## config.mk

```make
export PLATFORM = asap7
export DESIGN_NAME = matmul_sequencer
export DESIGN_NICKNAME = d
export VERILOG_FILES = /design/src/rtl/matmul_pkg.sv /design/src/rtl/matmul_operand_loader.sv /design/src/rtl/matmul_sequencer.sv
export SDC_FILE = /design/constraint.sdc
export NUM_CORES = 1
export LEC_CHECK = 0
export BUFFER_PORTS_ARGS = -buffer_cell BUFx2_ASAP7_75t_R
export CORE_MARGIN = 1.2
export CORE_UTILIZATION = 53
export CORNER = BC
export CTS_BUF_LIST = BUFx16f_ASAP7_75t_R
export DETAILED_ROUTE_END_ITERATION = 12
export GPL_TIMING_DRIVEN = 0
export PLACE_DENSITY = 0.9
export SYNTH_ARGS = -nofsm -noshare
export SYNTH_HDL_FRONTEND = slang
export SYNTH_SLANG_ARGS = --single-unit
```

## constraint.sdc

```tcl
# times in ps, capacitances in fF
create_clock -name clk -period 280 [get_ports clk]
set_input_delay 42 -clock clk [delete_from_list [all_inputs] [get_ports clk]]
set_output_delay 42 -clock clk [all_outputs]
set_load 5 [all_outputs]
```

## src/rtl/matmul_pkg.sv

```systemverilog
// Shared constants, state encoding and packing helpers for the 3x3 matrix multiplier front end.
package matmul_pkg;
    localparam int DATA_W    = 8;
    localparam int RES_W     = 16;
    localparam int N         = 3;
    localparam int NELEM     = N * N;
    localparam int NBEATS    = 2 * NELEM;
    localparam int IDX_W     = 5;
    localparam int A_BASE    = 0;
    localparam int B_BASE    = NELEM;
    localparam int LAST_ELEM = NELEM - 1;
    localparam int LAST_BEAT = NBEATS - 1;

    typedef enum logic [1:0] {LOAD, FIRE, DRAIN} seq_state_t;

    // Bit offset of element e inside a packed row-major operand bus.
    function automatic int elem_lsb(input int e);
        return e * DATA_W;
    endfunction
endpackage

```

## src/rtl/matmul_operand_loader.sv

```systemverilog
// Indexed byte writes into the 18 operand registers (A at beats 0-8, B at beats 9-17).
module matmul_operand_loader
    import matmul_pkg::*;
(
    input  logic                      clk,
    input  logic                      rst_n,
    input  logic                      wr_en,
    input  logic [IDX_W-1:0]          wr_idx,
    input  logic [DATA_W-1:0]         wr_data,
    output logic [NELEM*DATA_W-1:0]   mul_a,
    output logic [NELEM*DATA_W-1:0]   mul_b
);
    genvar gi;
    generate
        for (gi = 0; gi < NBEATS; gi++) begin : g_elem
            logic [DATA_W-1:0] elem_q;
            logic [DATA_W-1:0] elem_d;

            always_comb begin
                elem_d = elem_q;
                if (wr_en && (wr_idx == IDX_W'(gi))) begin
                    elem_d = wr_data;
                end
            end

            always_ff @(posedge clk or negedge rst_n) begin
                if (!rst_n) begin
                    elem_q <= '0;
                end else begin
                    elem_q <= elem_d;
                end
            end

            if (gi < B_BASE) begin : g_a
                assign mul_a[elem_lsb(gi - A_BASE) +: DATA_W] = elem_q;
            end else begin : g_b
                assign mul_b[elem_lsb(gi - B_BASE) +: DATA_W] = elem_q;
            end
        end
    endgenerate
endmodule

```

## src/rtl/matmul_sequencer.sv

```systemverilog
// Load/fire/drain controller for the 3x3 multiplier. Optional job counter port
// is enabled by defining MATMUL_SEQ_PERF_EN.
module matmul_sequencer
    import matmul_pkg::*;
(
    input  logic                      clk,
    input  logic                      rst_n,
    input  logic                      abort,
    input  logic                      in_valid,
    output logic                      in_ready,
    input  logic [DATA_W-1:0]         in_data,
    output logic                      mul_en,
    output logic [NELEM*DATA_W-1:0]   mul_a,
    output logic [NELEM*DATA_W-1:0]   mul_b,
    input  logic [NELEM*RES_W-1:0]    mul_r,
    output logic                      out_valid,
    input  logic                      out_ready,
    output logic [RES_W-1:0]          out_data,
    output logic                      out_last,
    output logic                      busy
`ifdef MATMUL_SEQ_PERF_EN
    ,
    output logic [15:0]               job_count
`endif
);
    seq_state_t       state_q, state_d;
    logic [IDX_W-1:0] idx_q, idx_d;
    logic             in_hs;
    logic             out_hs;
    logic [3:0]       res_sel;
    logic [RES_W-1:0] res_elem [NELEM];

    assign in_ready  = (state_q == LOAD);
    assign mul_en    = (state_q == FIRE);
    assign out_valid = (state_q == DRAIN);
    assign busy      = (state_q != LOAD);
    assign out_last  = out_valid && (idx_q == IDX_W'(LAST_ELEM));
    assign in_hs     = in_valid && in_ready;
    assign out_hs    = out_valid && out_ready;

    always_comb begin
        state_d = state_q;
        idx_d   = idx_q;
        case (state_q)
            LOAD: begin
                if (in_hs) begin
                    if (idx_q == IDX_W'(LAST_BEAT)) begin
                        state_d = FIRE;
                        idx_d   = '0;
                    end else begin
                        idx_d = idx_q + 1'b1;
                    end
                end
            end
            FIRE: begin
                state_d = DRAIN;
                idx_d   = '0;
            end
            DRAIN: begin
                if (out_hs) begin
                    if (idx_q == IDX_W'(LAST_ELEM)) begin
                        state_d = LOAD;
                        idx_d   = '0;
                    end else begin
                        idx_d = idx_q + 1'b1;
                    end
                end
            end
            default: begin
                state_d = LOAD;
                idx_d   = '0;
            end
        endcase
        // abort overrides whatever handshake happened this cycle
        if (abort) begin
            state_d = LOAD;
            idx_d   = '0;
        end
    end

    always_ff @(posedge clk or negedge rst_n) begin
        if (!rst_n) begin
            state_q <= LOAD;
            idx_q   <= '0;
        end else begin
            state_q <= state_d;
            idx_q   <= idx_d;
        end
    end

    matmul_operand_loader u_loader (
        .clk     (clk),
        .rst_n   (rst_n),
        .wr_en   (in_hs && !abort),
        .wr_idx  (idx_q),
        .wr_data (in_data),
        .mul_a   (mul_a),
        .mul_b   (mul_b)
    );

    genvar gi;
    generate
        for (gi = 0; gi < NELEM; gi++) begin : g_res
            assign res_elem[gi] = mul_r[gi*RES_W +: RES_W];
        end
    endgenerate

    // idx runs past 8 while loading B; park the mux on R00 then
    assign res_sel  = (idx_q < IDX_W'(NELEM)) ? idx_q[3:0] : 4'd0;
    assign out_data = res_elem[res_sel];

`ifdef MATMUL_SEQ_PERF_EN
    logic [15:0] job_count_q, job_count_d;

    always_comb begin
        job_count_d = job_count_q;
        if (out_hs && out_last && !abort) begin
            job_count_d = job_count_q + 16'd1;
        end
    end

    always_ff @(posedge clk or negedge rst_n) begin
        if (!rst_n) begin
            job_count_q <= '0;
        end else begin
            job_count_q <= job_count_d;
        end
    end

    assign job_count = job_count_q;
`endif
endmodule

```

Word-level counts from Yosys, hierarchy flattened
Index checks and enable logic that the tools add are counted.
- register bits after elaboration: 151
- bits of input ports: 157
- output and inout bits: 165
- $add $sub $neg: 1
- order comparisons: 2
- eq/ne operators: 23
- muxes and demuxes: 16
- bitwise operators: 1
- reductions and logical operators: 28
- operators by type and width (kind ; number):
    $bmux W16 S4 ; 1
    $eq A5 B4 Y1 const B ; 8
    $mux W16 ; 2
    $mux W5 ; 5
    $logic_and A1 B1 Y1 ; 22
    $eq A5 B3 Y1 const B ; 4
    $ne A3 B2 Y1 const B ; 4
    $eq A5 B2 Y1 const B ; 2
    $eq A5 B5 Y1 const B ; 2
    $mux W2 ; 5
    $pmux W5 S2 ; 1
    $pmux W2 S3 ; 1
    $add A5 B1 Y5 const B ; 1
    $eq A5 B1 Y1 const B ; 1
    $ge A5 B5 Y1 const B ; 1
    $logic_not A5 Y1 ; 1
    $lt A5 B4 Y1 const B ; 1
    $not A4 Y5 ; 1
    $mux W4 ; 1
    $reduce_and A4 Y1 ; 1
    $eq A2 B1 Y1 const B ; 1
    $eq A2 B2 Y1 const B ; 1
    $logic_not A2 Y1 ; 1
    $reduce_and A2 Y1 ; 1
    2 further kinds ; 2

Longest topological paths before layout
Gate-level depths: netlist of run 1.
- depth in word-level cells: 6
- depth in mapped cells: 9

Cells and area by module
A second synthesis of run 1 with hierarchy kept.
- cells, all modules: 930
- area total of the unflattened synthesis: 124.426 µm²
- modules (own cells, without submodules) (module ; times used ; cells an instance ; area an instance (µm²)):
    matmul_operand_loader ; 1 ; 663 ; 96.199
    matmul_sequencer ; 1 ; 267 ; 28.227

Worst setup path before layout of run 1
OpenSTA, ideal clock, no wires.
- path kind: register -> output
- from: reg idx_q[4]
- to: out out_data[0]
- data arrival time: 205.5 ps
- required time: 238.0 ps
- setup slack: 32.5 ps
- stages on the path, launching flop included: 7
- buffers on the path: 1
- path through: DFFASRHQNx1 > NAND2x2 > NOR2x1 > BUFx2 > OA211x2 > OR3x1 > OA211x2
- cells in the longest elaborated chain, start to end: 6
- ends and longest elaborated chain (element ; line ; source):
    start: declaration ; matmul_sequencer.sv:27 ; logic [IDX_W-1:0] idx_q, idx_d;
    start signal: assignment ; matmul_sequencer.sv:87 ; idx_q <= idx_d;
    $lt A5 B4 Y1 ; matmul_sequencer.sv:109 ; assign res_sel = (idx_q < IDX_W'(NELEM)) ? idx_q[3:0] : 4'd0;
    $mux W4 ; matmul_sequencer.sv:109 ;
    $not A4 Y5 (implied by the code) ; matmul_sequencer.sv:110 ; assign out_data = res_elem[res_sel];
    $bmux W16 S4 ; matmul_sequencer.sv:110 ;
    $mux W16 (implied by the code) (2 in a row) ; matmul_sequencer.sv:110 ;
    end: declaration ; matmul_sequencer.sv:18 ; output logic [RES_W-1:0] out_data,
No other way between the ends. The select of a mux whose other input is x is not followed.

Final worst setup path of run 1
- from: reg idx_q[3]
- to: out out_data[10]
- cells in the longest elaborated chain, start to end: 6
- ends and longest elaborated chain (element ; line):
    $lt A5 B4 Y1 ; matmul_sequencer.sv:109
    $mux W4 * ; matmul_sequencer.sv:109
    $not A4 Y5 (implied by the code) * ; matmul_sequencer.sv:110
    $bmux W16 S4 * ; matmul_sequencer.sv:110
    $mux W16 (implied by the code) * (2 in a row) ; matmul_sequencer.sv:110
Mark *: on every way between the ends. The rest lies on a longest branch, timed or not. The select of a mux whose other input is x is not followed.

==> results of run 1 <==
registers in the layout, summed over array words and instances, names as in the netlist:
name and flops:
idx_q 5, state_q 2, u_loader.g_elem.elem_q 144
worst paths after layout:
kind	slack (ps)	endpoint	start	cells past startpoint
max	-23	out_data[10]	idx_q[3]$_DFFE_PN0P_	8
min	4	u_loader.g_elem[14].elem_q[5]$_DFFE_PN0P_	rst_n	1
max reg2reg	42	u_loader.g_elem[10].elem_q[5]$_DFFE_PN0P_	idx_q[3]$_DFFE_PN0P_	8
min reg2reg	48	u_loader.g_elem[14].elem_q[5]$_DFFE_PN0P_	u_loader.g_elem[14].elem_q[5]$_DFFE_PN0P_	2
max in group asynchronous	187	u_loader.g_elem[1].elem_q[3]$_DFFE_PN0P_	rst_n	2
min in group clk	19	u_loader.g_elem[12].elem_q[0]$_DFFE_PN0P_	in_data[0]	2
cells in the mapped netlist, types with 2 or more instances:
| library cell | count |
|---|---|
| NAND2x2 | 2 |
| AND2x4 | 3 |
| BUFx4f | 2 |
| OA211x2 | 51 |
| XNOR2x2 | 2 |
| AO221x1 | 16 |
| AO21x1 | 90 |
| INVx1 | 152 |
| AND5x1 | 2 |
| OR2x2 | 34 |
| BUFx2 | 49 |
| DFFASRHQNx1 | 151 |
| BUFx3 | 15 |
| OR3x1 | 36 |
| NOR2x1 | 69 |
| NAND2x1 | 73 |
| BUFx6f | 9 |
| AND5x2 | 5 |
| AOI21x1 | 3 |
| AO21x2 | 8 |
| AND2x2 | 9 |
| OA21x2 | 115 |
| BUFx12f | 2 |
| AND3x1 | 2 |
| OR4x1 | 6 |
| AND4x2 | 2 |
metrics by stage:
step,instance area (µm²),instances,util [%]
finish,170,1541,75.5
global route,170,1541,75.5
CTS,168,1526,74.5
detailed placement,157,1488,69.6
global placement,156,1486,69.3
floorplan,130,1063,-
routing by layer:
metal,track usage [%],vias to the layer above
M1,-,3829
M2,28.6,5622
M3,27.4,1082
M4,5.76,178
M5,3.58,0
M6,0,0
M7,0,-
cell type report:
type / instances / area (µm²) / area share, %
tap: 110 / 3.21 / 1.89
multi-input combinational: 534 / 53.2 / 31.3
sequential: 151 / 57.2 / 33.6
inverter: 153 / 6.75 / 3.97
timing repair buffer: 335 / 26.5 / 15.6
clock buffer: 17 / 5.45 / 3.21
clock inverter: 15 / 3.25 / 1.91
tie: 151 / 6.60 / 3.88
buffer: 75 / 7.87 / 4.63
repair_timing:
item | CTS | global route
endpoints found under the setup margin | 16 | 17
setup buffers | 5 | 8
gates resized for setup | 78 | 29
pin swaps | 7 | 33
hold buffers | 0 | 0
cloned | 2 | 8
power breakdown:
part	switching, mW	internal [mW]	leakage (nW)
logic	0.290	0.271	85.3
clock network	0.426	0.598	6.85
registers	0.0326	0.751	18.9
worst max-delay path: stages, from the launching register on:
cell	delay, ps
DFFASRHQNx1	51
BUFx3	19
NAND2x2	10
BUFx2	22
OR3x1	21
OA211x2	25
OR3x1	23
OA211x2	28
BUFx6f	15
logic make-up (layout without fill, tap and decap cells):
kind of cell	count (synthesis)	in the layout	synth area share [%]
flip-flops	151	151	46.4
AND/OR/NAND/NOR	245	248	18.6
XOR/XNOR	2	2	0.260
other	1	151	0.0354
buffers and inverters	230	595	11.1
AO/OA/AOI/OAI	284	284	23.6
==> key figures, run 1 <==
Outcome
  • Outcome: complete, but fails checks
  • Failing checks: setup timing

Pwr
  • Worst IR Drop VDD: 7.23 mV
  • Final Power: 2.37 mW
  • Power density cells: 13,900 nW/µm²
  • Leakage power: 111 nW

Die
  • Die Y-Extent: 17.7 µm
  • Initial cell density of the core: 54.8%
  • Row cnt: 55
  • Die area: 312 µm²
  • Die width: 17.7 µm
  • Core Footprint: 225 µm²
  • Num ports: 322

Worst hold path
  • Hold WC Path Type: in -> async

Final layout
  • Fill cells: 1,075
  • Most frequent cells in the layout: BUFx2 (326), INVx1 (152), DFFASRHQNx1 (151), TIEHIx1 (151), OA21x2 (115)
  • Antenna diodes: 0
  • Share of cells above drive strength 1: 47.5%
  • Area growth syn-to-layout: 37.8%
  • Most common cell after layout, fill and taps aside: BUFx2
  • Nets: 1,575

Synth
  • Synth cell types: 31
  • Primary FF master, synth: DFFASRHQNx1
  • Post-synth ARST share: 100%
  • Synth top area cells: DFFASRHQNx1 (46%), OA21x2 (9.5%), AO21x1 (6.4%)
  • Post-synthesis sequential area ratio: 46.4%
  • Netlist Area Pre-Place: 123 µm²
  • Yosys synthesis warning count: 1
  • Post-synthesis cell count: 913
  • Syn Area/Cell: 0.135 µm²
  • Yosys reg bits: 151
  • Post-synth top area share: 46.4%
  • Area leader, netlist: DFFASRHQNx1

Route
  • Drt first pass iters: 4
  • Max Used Layer: M5
  • # DRC: 0
  • Total vias in the final route: 10.7k
  • WL/cell: 2.31 µm
  • WL M4: 624 µm
  • Initial DRC Count: 282
  • Final ANT Viol Nets: 0
  • DR vias/cell: 6.95
  • Drt total wl: 3.56 mm
  • WL M3: 1.71 mm
  • WL M2: 1.06 mm

Critical path
  • Startpoint types: flop
  • Critical Path Sink Type: primary output
  • WP data arrival: 261 ps
  • Worst Path Class, Setup: reg -> out
  • Worst path required time: 238 ps
  • Crit path max fanout: 5

Global routing
  • Largest net degree at the start of global routing: 64
  • Gr usage total: 13.3%
  • First-pass GRT wire length: 5.21 mm
  • Vias in the first global route: 9,804
  • Global route overflow: 0

Timing
  • RSZ-0062 raised after global routing: true
  • Slew headroom: 59.1%
  • Clock skew: 4.47 ps
  • Setup ws final: -23.3 ps
  • Tcrit/Tclk final: 108%
  • Hold_ws: 3.65 ps
  • Minimum clock period: 303 ps
  • Highest achievable clock rate: 3.30 GHz
  • TNS Setup: -330 ps
  • # setup viols final: 16
  • Max Slew Vio Count: 0
  • Final hold viol count: 0
  • Worst-margin pin slew: 131 ps

CTS
  • Max Buffers Root-to-Sink: 2
  • CTS tree: built
  • Clock-pin slew on the worst setup and hold paths: 12 ps
  • CTS buffer count: 17
  • Clock Sinks: 151
  • H-tree levels: 4
  • Root buffer cell: BUFx16f
  • Clock Latency Late Sink: 46 ps

Place
  • GP Congestion: 0.581
  • DP Worst Slack: -5.42 ps
  • Port Buffers: 313
  • Detailed placer's ending HPWL: 2.70 mm

Run
  • Max cap viols: 0
Power figures use the tool's default switching activity.
==> inputs of run 2 (changes only) <==
--- a/config.mk
+++ b/config.mk
@@ -5,9 +5,10 @@
 export SDC_FILE = /design/constraint.sdc
 export NUM_CORES = 1
 export LEC_CHECK = 0
+export ABC_AREA = 1
 export BUFFER_PORTS_ARGS = -buffer_cell BUFx2_ASAP7_75t_R
 export CORE_MARGIN = 1.2
-export CORE_UTILIZATION = 53
+export CORE_UTILIZATION = 54
 export CORNER = BC
 export CTS_BUF_LIST = BUFx16f_ASAP7_75t_R
 export DETAILED_ROUTE_END_ITERATION = 12
==> key figures, run 2 <==
Outcome
  • Outcome: complete, but fails checks
  • Failing checks: setup timing

Route
  • Drt total wl: 4.03 mm
  • # DRC: 0
  • Drt first pass iters: 4
  • Initial DRC Count: 242
  • WL/cell: 2.39 µm
  • DR vias/cell: 6.91
  • Total vias in the final route: 11.6k
  • Final ANT Viol Nets: 0

Worst hold path
  • Hold WC Path Type: in -> async

Die
  • Core Footprint: 249 µm²
  • Die area: 338 µm²
  • Die Y-Extent: 18.4 µm
  • Num ports: 322
  • Row cnt: 58
  • Initial cell density of the core: 55.3%
  • Die width: 18.4 µm

Critical path
  • Worst R2R Setup Slack: 40 ps
  • Critical R2R Capture: u_loader.g_elem[14].elem_q[5]$_DFFE_PN0P_
  • Crit path max fanout: 7
  • Worst path required time: 238 ps
  • Critical Path Sink Type: primary output
  • Startpoint types: flop
  • CP top delay family: buffers and inverters
  • Worst Path Class, Setup: reg -> out
  • Bufs and invs on worst path: 4
  • WP data arrival: 257 ps
  • CP cell instances: BUFx6f, AOI21x1, INVx2, NAND2x2, NOR2x2, BUFx6f, AOI21x1, OAI21x1, OAI21x1, BUFx3
  • R2R cell count: 9
  • Worst r2r src: state_q[1]$_DFFE_PN0P_
  • Crit-path max cell delay: 41 ps
  • Slowest-stage cell, CP: DFFASRHQNx1

Global routing
  • Gr usage total: 14.2%
  • Vias in the first global route: 10.8k
  • Global route overflow: 0
  • Largest net degree at the start of global routing: 61
  • First-pass GRT wire length: 6.10 mm

Timing
  • Setup ws final: -19.2 ps
  • Highest achievable clock rate: 3.34 GHz
  • Final hold viol count: 0
  • RSZ-0062 raised after global routing: true
  • Worst-margin pin slew: 120 ps
  • Minimum clock period: 299 ps
  • Max Slew Vio Count: 0
  • Clock skew: 4.08 ps
  • Slew headroom: 62.5%
  • Tcrit/Tclk final: 107%
  • # setup viols final: 16

Synth
  • Yosys reg bits: 151
  • Commonest cells in the synthesized netlist: INVx1 (165), DFFASRHQNx1 (151), OAI21x1 (147)
  • Area leader, netlist: DFFASRHQNx1
  • Synth top area cells: DFFASRHQNx1 (42%), OAI21x1 (12%), NOR2x1 (8.1%)
  • Post-synth ARST share: 100%
  • Synth cell types: 22
  • Syn Area/Cell: 0.133 µm²
  • Yosys synthesis warning count: 1
  • Primary FF master, synth: DFFASRHQNx1
  • Count leader, synth: INVx1
  • Post-synthesis cell count: 1,037
  • Post-synth top area share: 41.5%
  • Netlist Area Pre-Place: 138 µm²
  • Post-synthesis sequential area ratio: 41.5%

CTS
  • Max Buffers Root-to-Sink: 2
  • Clock Latency Late Sink: 47 ps
  • CTS buffer count: 17
  • H-tree levels: 4
  • Root buffer cell: BUFx16f
  • Clock-pin slew on the worst setup and hold paths: 12 ps
  • CTS tree: built
  • Clock Sinks: 151

Final layout
  • Largest register FFs: 144
  • Most common cell after layout, fill and taps aside: BUFx2
  • Biggest register: u_loader.g_elem.elem_q
  • Area growth syn-to-layout: 34.1%
  • Most frequent cells in the layout: BUFx2 (337), INVx1 (161), DFFASRHQNx1 (151), TIEHIx1 (151), OAI21x1 (147)
  • Antenna diodes: 0
  • Finished Layout Cells: 1,684
  • Share of cells above drive strength 1: 32.2%
  • Final Cell Area: 185 µm²
  • Biggest regs: u_loader.g_elem.elem_q x144, idx_q x5, state_q x2
  • Nets: 1,712
  • Final core utilization: 74.1%

Pwr
  • Worst IR Drop VDD: 8.83 mV
  • Leakage power: 104 nW
  • Final Power: 2.75 mW
  • Power density cells: 14,900 nW/µm²

Place
  • GP Congestion: 0.579
  • Detailed placer's ending HPWL: 3.08 mm
  • Placed instance area: 172 µm²
  • Dpl cells: 1,626
  • DP Worst Slack: -27.3 ps
  • Port Buffers: 321

Run
  • Max cap viols: 0
[run 2: logic make-up after synthesis]
kind of cell | count (synthesis) | share of synthesized area, %
flip-flops | 151 | 41.5
other | 1 | 0.0317
XOR/XNOR | 2 | 0.233
AO/OA/AOI/OAI | 298 | 23.5
AND/OR/NAND/NOR | 347 | 25.5
buffers and inverters | 238 | 9.21
[run 2: worst max-delay path by stage]
| stage | startpoint | endpoint | slack (ps) | depth (start not counted) |
|---|---|---|---|---|
| CTS | idx_q[0]$_DFFE_PN0P_ | out_data[14] | -18 | 10 |
| detailed placement | idx_q[2]$_DFFE_PN0P_ | out_data[14] | -27 | 8 |
| global route | idx_q[0]$_DFFE_PN0P_ | out_data[14] | -26 | 10 |
| floorplan | idx_q[2]$_DFFE_PN0P_ | out_data[0] | 14 | 8 |
| global placement | idx_q[2]$_DFFE_PN0P_ | out_data[0] | -26 | 8 |
| finish | idx_q[0]$_DFFE_PN0P_ | out_data[0] | -19 | 10 |
[run 2: what timing repair did]
action,CTS,global route
gates cloned,5,1
setup endpoints to repair,16,16
resized for setup,81,6
hold buffers,0,0
pin swaps,15,7
setup buffers,18,2
[run 2: layout make-up]
type / instances / area, µm²
flip-flops and latches: 151 / 57.2
inverters: 168 / 7.49
well taps: 116 / 3.38
tie cells: 151 / 6.60
multi-input cells: 648 / 68.1
clock inverters: 15 / 3.25
fillers: 1108 / 64.6
repair buffers: 348 / 26.9
clock buffers: 17 / 5.45
plain buffers: 70 / 6.50
[run 2: per-stage QoR]
step / hold WS, ps / setup TNS (ps)
CTS: 4.44 / -241
finish: 3.46 / -250
floorplan: 25.1 / 0
detailed placement: 47.9 / -309
global route: 1.72 / -376
global placement: 47.7 / -278
[run 2: per-layer routing]
layer,up-vias,GRT usage [%],routed length (µm)
M7,-,0,0
M6,0,0,0
M5,2,4.11,179
M4,176,6.56,696
M3,1124,29.2,1970
M2,6170,29.7,1180
M1,4160,-,-
[run 2: report_power, final]
part / leakage (nW) / internal, mW / total [mW] / switching [mW]
Combinational: 80.9 / 0.358 / 0.970 / 0.612
Clock: 6.85 / 0.599 / 1.03 / 0.431
Sequential: 16.5 / 0.712 / 0.751 / 0.0389
Total: 104 / 1.67 / 2.75 / 1.08
==> inputs of run 3 (changes only) <==
--- a/config.mk
+++ b/config.mk
@@ -7,13 +7,16 @@
 export LEC_CHECK = 0
 export ABC_AREA = 1
 export BUFFER_PORTS_ARGS = -buffer_cell BUFx2_ASAP7_75t_R
+export CORE_ASPECT_RATIO = 0.9
 export CORE_MARGIN = 1.2
 export CORE_UTILIZATION = 54
 export CORNER = BC
 export CTS_BUF_LIST = BUFx16f_ASAP7_75t_R
+export CTS_CLUSTER_SIZE = 12
 export DETAILED_ROUTE_END_ITERATION = 12
 export GPL_TIMING_DRIVEN = 0
 export PLACE_DENSITY = 0.9
+export REMOVE_ABC_BUFFERS = 1
 export SYNTH_ARGS = -nofsm -noshare
 export SYNTH_HDL_FRONTEND = slang
 export SYNTH_SLANG_ARGS = --single-unit
==> key figures, run 3 (same netlist as run 2, synthesis figures left out) <==
Outcome
  • Outcome: complete, but fails checks
  • Failing checks: hold timing, setup timing

Final layout
  • Share of cells above drive strength 1: 32.1%
  • Area occupied by multi-input gates: 70.3 µm²
  • Finished Layout Cells: 1,651
  • Most common cell after layout, fill and taps aside: BUFx2
  • Final Cell Area: 186 µm²
  • Most frequent cells in the layout: BUFx2 (304), INVx1 (161), DFFASRHQNx1 (151), TIEHIx1 (151), OAI21x1 (147)
  • Biggest register: u_loader.g_elem.elem_q
  • Fill cells: 1,082
  • Final core utilization: 74.6%
  • Nets: 1,685
  • Biggest regs: u_loader.g_elem.elem_q x144, idx_q x5, state_q x2
  • Area growth syn-to-layout: 34.9%
  • Largest register FFs: 144
  • Antenna diodes: 0
  • Register Area: 57.2 µm²

Timing
  • RSZ-0062 raised after global routing: true
  • Worst-margin pin slew: 142 ps
  • Hold_ws: -0.951 ps
  • Tcrit/Tclk final: 115%
  • # setup viols final: 16
  • Minimum clock period: 321 ps
  • Clock skew: 18.9 ps
  • Slew headroom: 55.6%
  • Highest achievable clock rate: 3.12 GHz
  • Max Slew Vio Count: 0
  • Setup ws final: -40.9 ps
  • Final hold viol count: 2

Pwr
  • Leakage power: 107 nW
  • Clock power frac: 36.6%
  • Final Power: 2.76 mW
  • Internal Power: 1.69 mW
  • Sequential share of power: 27.3%
  • Worst IR Drop VDD: 7.15 mV
  • Power density cells: 14,800 nW/µm²
  • Comb power frac: 36.1%
  • Sw power: 1.06 mW
  • Net Sw Frac: 38.6%

CTS
  • H-tree levels: 4
  • CTS buffer count: 17
  • Clock Latency Late Sink: 60 ps
  • Max Buffers Root-to-Sink: 2
  • Clock Sinks: 151
  • Clock-pin slew on the worst setup and hold paths: 15 ps
  • CTS tree: built
  • Root buffer cell: BUFx16f
  • Hold bufs inserted after CTS: 0

Critical path
  • Worst r2r src: idx_q[0]$_DFFE_PN0P_
  • Worst path required time: 238 ps
  • Worst Path Class, Setup: reg -> out
  • WP data arrival: 279 ps
  • Crit path max fanout: 7
  • Startpoint types: flop
  • Critical Path Sink Type: primary output
  • Start point of the critical path: idx_q[0]$_DFFE_PN0P_

Place
  • Port Buffers: 321
  • Placed instance area: 168 µm²
  • Dpl cells: 1,556
  • GP Congestion: 0.562
  • Detailed placer's ending HPWL: 2.69 mm

Route
  • Max Used Layer: M5
  • WL/cell: 2.32 µm
  • WL M3: 1.90 mm
  • Drt total wl: 3.83 mm
  • WL M2: 1.08 mm
  • Final ANT Viol Nets: 0
  • DR vias/cell: 6.91
  • Total vias in the final route: 11.4k
  • # DRC: 0
  • Initial DRC Count: 254
  • WL M4: 703 µm
  • Drt first pass iters: 4

Global routing
  • First-pass GRT wire length: 5.69 mm
  • Global route overflow: 0
  • Largest net degree at the start of global routing: 56
  • Gr usage total: 13.5%
  • Vias in the first global route: 10.6k

Die
  • Die Y-Extent: 17.6 µm
  • Core Footprint: 249 µm²
  • Initial cell density of the core: 55.3%
  • Row cnt: 55
  • Die width: 19.2 µm
  • Die area: 338 µm²
  • Num ports: 322

Run
  • Max cap viols: 0

Worst hold path
  • Hold Crit Start: in_data[1]
  • Hold WC Path Type: in -> reg
run 3: path summary, 6_finish.rpt:
kind	to	slack (ps)	cells after the start
setup / recovery	out_data[11]	-41	11
hold / removal	u_loader.g_elem[7].elem_q[1]$_DFFE_PN0P_	-1	2
setup reg to reg	u_loader.g_elem[2].elem_q[7]$_DFFE_PN0P_	10	9
hold reg to reg	u_loader.g_elem[3].elem_q[4]$_DFFE_PN0P_	48	2
max in group asynchronous	state_q[0]$_DFFE_PN0P_	168	3
min in group asynchronous	u_loader.g_elem[6].elem_q[7]$_DFFE_PN0P_	1	1
run 3: power groups by stage:
stage,sequential (mW),combinational [mW],clock (mW)
after floorplan,0.775,0.658,0
after CTS,0.753,0.961,1.00
after global placement,0.784,0.925,0
final,0.752,0.996,1.01
after detailed placement,0.772,0.923,0
after global routing,0.756,1.03,1.03
run 3: repair_timing:
action,CTS,global route
setup endpoints to repair,110,16
gates resized for setup,48,20
pin swaps,15,15
setup buffers,34,19
gates cloned,5,5
run 3: layout make-up:
type	instances	share of cell area, %
Tie cell	151	3.55
Clock inverter	15	1.34
Timing Repair Buffer	390	17.8
Inverter	168	4.08
Clock buffer	17	2.93
Sequential cell	151	30.8
Multi-Input combinational cell	649	37.8
Tap cell	110	1.72
run 3: critical path, stage by stage, from the launching register on:
cell and delay [ps]:
DFFASRHQNx1 45, BUFx3 17, AOI21x1 10, BUFx3 18, NOR2x2 15, BUFx16f 20, BUFx10 21, NAND3x1 12
OAI21x1 11, OAI21x1 15, OAI21x1 8, BUFx3 18
run 3: per-stage QoR:
step	setup slack (ps)	setup TNS, ps
2_1_floorplan	-451	-24731
3_3_place_gp	-621	-35265
3_5_place_dp	-197	-6521
4_1_cts	-30.8	-428
5_1_grt	-46.0	-677
6_report	-40.9	-598
run 3: routing by layer:
metal	vias up	global-route usage [%]
M7	-	0
M6	0	0
M5	0	3.38
M4	158	7.60
M3	1121	28.2
M2	6032	27.0
M1	4095	-
